--- src/rtl/string_buffer.sv ---
// Fixed-depth edit line with a cursor, driven by one-cycle key events.
// Insert and backspace ripple the line one slot per cycle while o_ready is low.
module string_buffer #(
  parameter int DEPTH = 16,
  parameter int AW    = 5
) (
  input  logic          clk,
  input  logic          i_rst_n,
  input  logic          i_sclr,
  input  logic [7:0]    i_asciiex,
  input  logic          i_asciiex_en,
  input  logic          i_type,
  input  logic [AW-1:0] i_rd_addr,
  output logic [7:0]    o_rd_dat,
  output logic [AW-1:0] o_len,
  output logic [AW-1:0] o_cursor,
  output logic          o_ready,
  output logic          o_full,
  output logic          o_changed,
  output logic          o_err
);

  localparam logic [AW-1:0] DEPTH_A = AW'(DEPTH);
  localparam logic [AW-1:0] ONE_A   = AW'(1);
  localparam int            SLOTS   = 2 ** AW;

  typedef enum logic [1:0] {IDLE, SHIFT_R, SHIFT_L} state_t;

  state_t        state;
  logic [AW-1:0] len_q;
  logic [AW-1:0] cur_q;
  logic [AW-1:0] idx_q;
  // Sized to the full address space so any AW-bit index is legal; slots at or
  // beyond DEPTH are never written and stay constant zero.
  logic [7:0]    line_mem [SLOTS];

  logic is_ins, is_bs, is_right, is_down, is_left;
  logic known, class_ok, accept, drop, rd_ok;
  logic [7:0] down_src;

  assign is_ins   = (i_asciiex == 8'h41);
  assign is_bs    = (i_asciiex == 8'h08);
  assign is_right = (i_asciiex == 8'h02);
  assign is_down  = (i_asciiex == 8'h03);
  assign is_left  = (i_asciiex == 8'h04);
  assign known    = is_ins | is_bs | is_right | is_down | is_left;
  assign class_ok = (is_ins | is_bs) ? i_type : ~i_type;
  assign accept   = i_asciiex_en & o_ready & known & class_ok;
  assign drop     = i_asciiex_en & ~accept;
  assign rd_ok    = (i_rd_addr < DEPTH_A);
  assign down_src = line_mem[cur_q - ONE_A];

  assign o_ready  = (state == IDLE);
  assign o_len    = len_q;
  assign o_cursor = cur_q;
  assign o_full   = (len_q == DEPTH_A);

  always_ff @(posedge clk or negedge i_rst_n) begin
    if (!i_rst_n) begin
      state     <= IDLE;
      len_q     <= '0;
      cur_q     <= '0;
      idx_q     <= '0;
      o_changed <= 1'b0;
      o_err     <= 1'b0;
      o_rd_dat  <= 8'h00;
      for (int i = 0; i < SLOTS; i++) line_mem[i] <= 8'h00;
    end else if (i_sclr) begin
      state     <= IDLE;
      len_q     <= '0;
      cur_q     <= '0;
      idx_q     <= '0;
      o_changed <= 1'b0;
      o_err     <= 1'b0;
      o_rd_dat  <= 8'h00;
      for (int i = 0; i < SLOTS; i++) line_mem[i] <= 8'h00;
    end else begin
      o_changed <= 1'b0;
      o_rd_dat  <= rd_ok ? line_mem[i_rd_addr] : 8'h00;
      if (drop) o_err <= 1'b1;
      case (state)
        IDLE: begin
          if (accept) begin
            if (is_ins && !o_full) begin
              idx_q <= len_q;
              state <= SHIFT_R;
            end else if (is_bs && cur_q != '0) begin
              idx_q <= cur_q - ONE_A;
              state <= SHIFT_L;
            end else if (is_right && cur_q < len_q) begin
              cur_q     <= cur_q + ONE_A;
              o_changed <= 1'b1;
            end else if (is_left && cur_q != '0) begin
              cur_q     <= cur_q - ONE_A;
              o_changed <= 1'b1;
            end else if (is_down && cur_q != '0) begin
              line_mem[cur_q - ONE_A] <= (down_src == 8'h5A) ? 8'h41 : down_src + 8'd1;
              o_changed <= 1'b1;
            end
          end
        end
        SHIFT_R: begin
          if (idx_q > cur_q) begin
            line_mem[idx_q] <= line_mem[idx_q - ONE_A];
            idx_q           <= idx_q - ONE_A;
          end else begin
            line_mem[cur_q] <= 8'h41;
            len_q           <= len_q + ONE_A;
            cur_q           <= cur_q + ONE_A;
            o_changed       <= 1'b1;
            state           <= IDLE;
          end
        end
        SHIFT_L: begin
          // The vacated tail slot is cleared so unused positions read as zero.
          if (idx_q < len_q - ONE_A) begin
            line_mem[idx_q] <= line_mem[idx_q + ONE_A];
            idx_q           <= idx_q + ONE_A;
          end else begin
            line_mem[len_q - ONE_A] <= 8'h00;
            len_q                   <= len_q - ONE_A;
            cur_q                   <= cur_q - ONE_A;
            o_changed               <= 1'b1;
            state                   <= IDLE;
          end
        end
        default: state <= IDLE;
      endcase
    end
  end

endmodule

--- config.mk ---
export PLATFORM = asap7
export DESIGN_NAME = string_buffer
export DESIGN_NICKNAME = d
export VERILOG_FILES = /design/src/rtl/string_buffer.sv
export SDC_FILE = /design/constraint.sdc
export NUM_CORES = 2
export LEC_CHECK = 0
export BUFFER_PORTS_ARGS = -buffer_cell BUFx4_ASAP7_75t_R
export CAP_MARGIN = 40
export CORE_ASPECT_RATIO = 1.75
export CORE_MARGIN = 1
export CORE_UTILIZATION = 30
export CORNER = BC
export CTS_BUF_LIST = BUFx4_ASAP7_75t_R
export DETAILED_ROUTE_END_ITERATION = 6
export PLACE_DENSITY = 0.46
export SLEW_MARGIN = 40
export SYNTH_ARGS = -nofsm -noshare
export SYNTH_HDL_FRONTEND = slang
export SYNTH_SLANG_ARGS = --single-unit
--- constraint.sdc ---
# times in ps, capacitances in fF
create_clock -name clk -period 860 [get_ports clk]
set_input_delay 172 -clock clk [delete_from_list [all_inputs] [get_ports clk]]
set_output_delay 172 -clock clk [all_outputs]
set_load 2 [all_outputs]
### Word level (Yosys, flattened, before mapping)

Index checks and enable logic that the tools add are counted.

* multiplexer cells: 76
* bitwise gates (word level): 22
* $add $sub $neg: 7
* magnitude comparators: 15
* equality and inequality tests: 21
* reduce and logical (&&, ||, !) cells: 20

Operators by type and width (number)
* $mux 256: 9
* $bwmux 256: 3
* $pmux 256 s3: 1
* $and 256x256->256: 1
* $not 256->256: 1
* $and 192x192->192: 1
* $not 192->192: 1
* $bmux 8 s5: 4
* $demux 8 s5: 4
* $mux 8: 15
* $mux 5: 17
* $or 64x64->64: 1
* $ge 6x6->1 const B: 7
* $not 5->6: 7
* $pmux 5 s3: 2
* $lt 6x1->1 const B: 4
* $ne 3x3->1 const B: 8
* $eq 8x2->1 const B: 2
* $eq 8x7->1 const B: 2
* $add 5x1->5 const B: 3
* $sub 5x1->5 const B: 3
* $reduce_and 7->1: 2
* $mux 1: 12
* $mux 2: 6
* other kinds (27): 45

* input bits: 18
* logic and storage cells: 200
* register bits after elaboration: 283
* output and inout port bits: 22

### Longest topological paths before layout

* word-level depth: 16
* mapped depth: 15
* gate-level depth less buffers: 9

### Worst setup path before layout

OpenSTA, ideal clock, no wires.

* path kind: input to register
* start: input port i_asciiex[2]
* end: register line_mem[135] in the netlist's numbering
* path slack: 422.7 ps
* path buffers: 1
* required time: 854.0 ps
* cell stages on the path: 10
* arrival: 431.3 ps
* library setup time: 6.0 ps
* cell sequence: OR4x1 -> OR5x1 -> NOR2x1 -> AO211x2 -> AO21x1 -> BUFx2 -> AO21x1 -> NOR2x1 -> AND5x1 -> OR4x1

* word-level cells in the longest chain between the ends: 9
* elaborated cells on any way between the ends: 24

RTL lines
* start: declaration: RTL line 10 `input logic [7:0] i_asciiex,`
* $eq 8x7->1 / $eq 8x4->1 (equally long branches): RTL line 41, 42
* $or 1x1->1: RTL line 46, 47
* $or 1x1->1 (3 in a row): RTL line 46 `assign known = is_ins | is_bs | is_right | is_down | is_left;`
* $and 1x1->1 (2 in a row): RTL line 48 `assign accept = i_asciiex_en & o_ready & known & class_ok;`
* $ne 3x2->1 (no source line)
* $reduce_and 7->1 (no source line) *
* end signal: indexed assignment: RTL line 97 `line_mem[cur_q - ONE_A] <= (down_src == 8'h5A) ? 8'h41 : down_src + 8'd1;`
* end signal: indexed assignment: RTL line 104 `line_mem[idx_q] <= line_mem[idx_q - ONE_A];`
* end signal: indexed assignment: RTL line 117 `line_mem[idx_q] <= line_mem[idx_q + ONE_A];`
* end: declaration: RTL line 35 `logic [7:0] line_mem [SLOTS];`

Every way passes the cells marked *; elsewhere a longest branch is shown, timed or not.
A chain may end at the register's enable or synchronous reset.

### Final worst setup path

* start: register idx_q[1]
* end: register line_mem[142] in the netlist's numbering

* word-level cells in the longest chain between the ends: 9
* elaborated cells on any way between the ends: 24

RTL lines
* start: declaration: RTL line 32 `logic [AW-1:0] idx_q;`
* start signal: assignment: RTL line 85 `idx_q <= len_q;`
* start signal: assignment: RTL line 88 `idx_q <= cur_q - ONE_A;`
* start signal: assignment: RTL line 105 `idx_q <= idx_q - ONE_A;`
* $add 5x1->5, or another cell as far along: RTL line 117
* $not 5->6 (not written as such), or another cell as far along: RTL line 117
* $bmux 8 s5, or another cell as far along: RTL line 117
* $mux 8, on equally long branches: RTL line 117, 104
* $mux 8 (not written as such), or another cell as far along: RTL line 117
* $bwmux 256, on equally long branches: RTL line 117, 104
* $mux 256, on equally long branches: RTL line 116, 103
* $pmux 256 s3 *: RTL line 81 `case (state)`
* $mux 256 *: RTL line 68 `end else if (i_sclr) begin`

Every way passes the cells marked *; elsewhere a longest branch is shown, timed or not. The select of a mux whose other input is x is not followed.

==> results.tsv <==
stage	metric	value	unit
setup_path	endpoint type of the worst setup path	flip-flop	
status	status	completed	
route	Post-Route WL	25000	µm
synth	Cells after Synth	4032	
clock_network	register clock-pin slew on the reported worst setup and hold paths	13	ps
global_route	pin count of the biggest net entering global routing	104	
synth	XOR/XNOR share of the synthesized area	0.0114	
synth	Commonest cells post-synth	NAND2x1, OA211x2, BUFx2	
synth	simple-gate portion of the synthesized area	0.246	
timing	Fmax	1.52	GHz
timing	period utilization	0.765	
global_route	total track usage	0.162	
floorplanning	row count	195	
timing	relative slew slack	0.215	
route	via count	47400	
placement	number of port buffers	39	
floorplanning	I/O Pins	40	
synth	synth unique cells	52	
route	Remaining DRCs	0	
setup_path	startpoint types	flip-flop	
setup_path	worst-path maximum fanout	87	
synth	count leader, synth	NAND2x1	
placement	dpl hpwl	18100	µm
synth	Adder-Cell Fraction of Synth Area	0.000549	
route	Pre-antenna DRT Iters	6	
floorplanning	Initial Util	0.301	
synth	top-area cell type share of the netlist area	0.224	
floorplanning	DIE AREA	1760	µm²
timing	final hold violations	0	
clock_network	Resized cells post-CTS	0	
cells_and_area	ANT cells	0	
route	number of nets still failing antenna checks after routing	0	
floorplanning	chip width	32.2	µm
clock_network	H-tree depth	2	
clock_network	CTS tree	built	
synth	asr flop ratio synth	1.00	
synth	area leader, netlist	DFFASRHQNx1	
clock_network	Post-CTS Setup Inserts	0	
global_route	aggregate global routing overflow	0	
synth	YS warnings	1	
setup_path	Crit Reg-Reg Startpoint	idx_q[1]	
synth	synthesized area	478	µm²
cells_and_area	Core Util, Final	0.313	
timing	RSZ-0062 raised after global routing	no	
synth	Seq/Total Area, Yosys	0.224	
placement	GPL Wtd Cong	0.696	
cells_and_area	Area Growth Syn to Fin	3.78	%
cells_and_area	Fill cells	7980	
clock_network	Root Buffer	BUFx4	
clock_network	Bufs on Longest Clock Path	3	
cells_and_area	multi-input logic area	326	µm²
run	max_cap viols	0	
global_route	vias in the first global route	38500	
synth	post-synthesis compound-gate area fraction	0.423	
route	Vias/cell	10.3	
floorplanning	Die H	54.8	µm
clock_network	Worst-Skew Late Latency	87	ps
cells_and_area	register area	107	µm²
setup_path	arrival time worst endpoint	738	ps
synth	syn_area_per_cell	0.119	µm²
setup_path	worst setup path startpoint	idx_q[1]	
setup_path	Setup CP Type	reg2reg	
synth	Post-synth top flop	DFFASRHQNx1	
worst_hold_path	hold path start	line_mem[3]	
power_and_ir_drop	Pwr Total	6.12	mW
route	DR iter-0 viols	1368	
power_and_ir_drop	power density cells	12300	nW/µm²
synth	Seq cells post-synth	283	
power_and_ir_drop	worst vdd ir	9360	µV
cells_and_area	layout cell share with drive strength beyond 1	0.303	
timing	Finish-stage setup viols	0	
floorplanning	Core Footprint	1590	µm²
synth	synth top area cells	DFFASRHQNx1, OA211x2, NAND2x1	
timing	worst slew pin tran	251	ps
placement	placed inst area	485	µm²
worst_hold_path	HP Class	reg2reg	
setup_path	CP required	940	ps
cells_and_area	Design Area, Final	496	µm²
clock_network	Sink Count	283	
global_route	first-pass GRT wire length	32100	µm
clock_network	CTS hold repair buffers	0	
synth	largest family of logic cells by synthesized area	compound AO/OA/AOI/OAI gates	
timing	Final min period	658	ps
timing	fin. max-slew vios	0	
power_and_ir_drop	Lkg Pwr	297	nW
clock_network	TritonCTS Buffers	52	
route	post-DR wirelength/cell	5.41	µm
cells_and_area	Net count, final	4107	
timing	setup TNS	0	ps
timing	Final Skew	7.18	ps
## power by group
part           leakage [nW]  internal, mW  switching, mW
logic                   262          1.70           3.48
clock network          6.11         0.206          0.227
registers              28.4         0.389          0.123
## placed cells by master, fill, tap and decap left out, types with 4 or more instances in the layout
cell type / count
AND2x2: 176
AND3x1: 132
AND4x1: 27
AO211x2: 8
AO21x1: 336
AO21x2: 4
AO221x1: 103
AO222x2: 52
AO22x1: 83
AO22x2: 4
AO31x2: 22
AO32x1: 156
AO33x2: 14
AOI211x1: 31
AOI21x1: 45
AOI221x1: 13
AOI22x1: 15
BUFx16f: 7
BUFx3: 44
BUFx4: 111
BUFx6f: 26
DFFASRHQNx1: 283
INVx1: 310
INVx2: 21
NAND2x1: 519
NAND3x1: 4
NOR2x1: 148
NOR3x1: 6
OA211x2: 472
OA21x2: 165
OA22x2: 11
OA31x2: 21
OA33x2: 10
OAI21x1: 75
OAI22x1: 36
OR2x2: 32
OR3x1: 244
OR4x1: 20
TIEHIx1: 283
XNOR2x2: 33
## flip-flops by register name (all words and copies together) (netlist names)
name       cells
line_mem     256
o_err          1
state          2
o_len          5
o_cursor       5
idx_q          5
o_rd_dat       8
o_changed      1
## layer usage
layer  wire length (µm)  part of all wire  global-route usage
M6                   14           0.00056                   0
M4                 2140             0.086              0.0315
M2                 6840              0.27               0.276
M5                 2870              0.11               0.116
M3                13000              0.52               0.360
M7                   52            0.0021             0.00289
## path summary, 6_finish.rpt
check                                 to  slack [ps]  depth (start not counted)
hold / removal               line_mem[3]          44                          1
min in group asynchronous  line_mem[243]          84                          1
hold reg to reg              line_mem[3]          44                          1
setup / recovery           line_mem[142]         202                         12
max in group asynchronous       state[0]         580                          4
setup reg to reg           line_mem[142]         202                         12
## cells by family (layout without fill, tap and decap cells)
kind of cell / Yosys count / after routing
xor gates and xnor gates: 34 / 34
DFF: 283 / 283
AOI/OAI and AO/OA: 1679 / 1679
and+or+nand+nor: 1322 / 1322
buffers and inverters: 711 / 522
other: 1 / 283
adders and majority gates: 2 / 2
## critical path, cell delays in order, from the launching register on
cell and delay (ps):
DFFASRHQNx1 95, BUFx6f 36, BUFx16f 26, BUFx6f 45
OA211x2 44, OR3x1 30, AO33x2 33, OR3x1 29
AO32x1 63, BUFx3 41, AO32x1 43, AO211x2 17
AO22x1 18
## cell type report
type,instances,area share
clock inverters,17,0.00200
tie cells,283,0.0250
multi-input cells,3037,0.657
clock buffers,73,0.0150
repair buffers,117,0.0282
flip-flops and latches,283,0.216
well taps,488,0.0287
inverters,315,0.0280
## per-stage QoR
| step | std cells | worst slack, ps | hold slack [ps] |
|---|---|---|---|
| final | 4613 | 202 | 43.5 |
| after detailed placement | 4515 | 271 | 42.9 |
| after global placement | 4505 | 268 | 43.1 |
| after CTS | 4605 | 274 | 43.2 |
| after global routing | 4613 | 227 | 44.1 |
| after floorplan | 4314 | 423 | 39.5 |
Power figures use the tool's default switching activity.
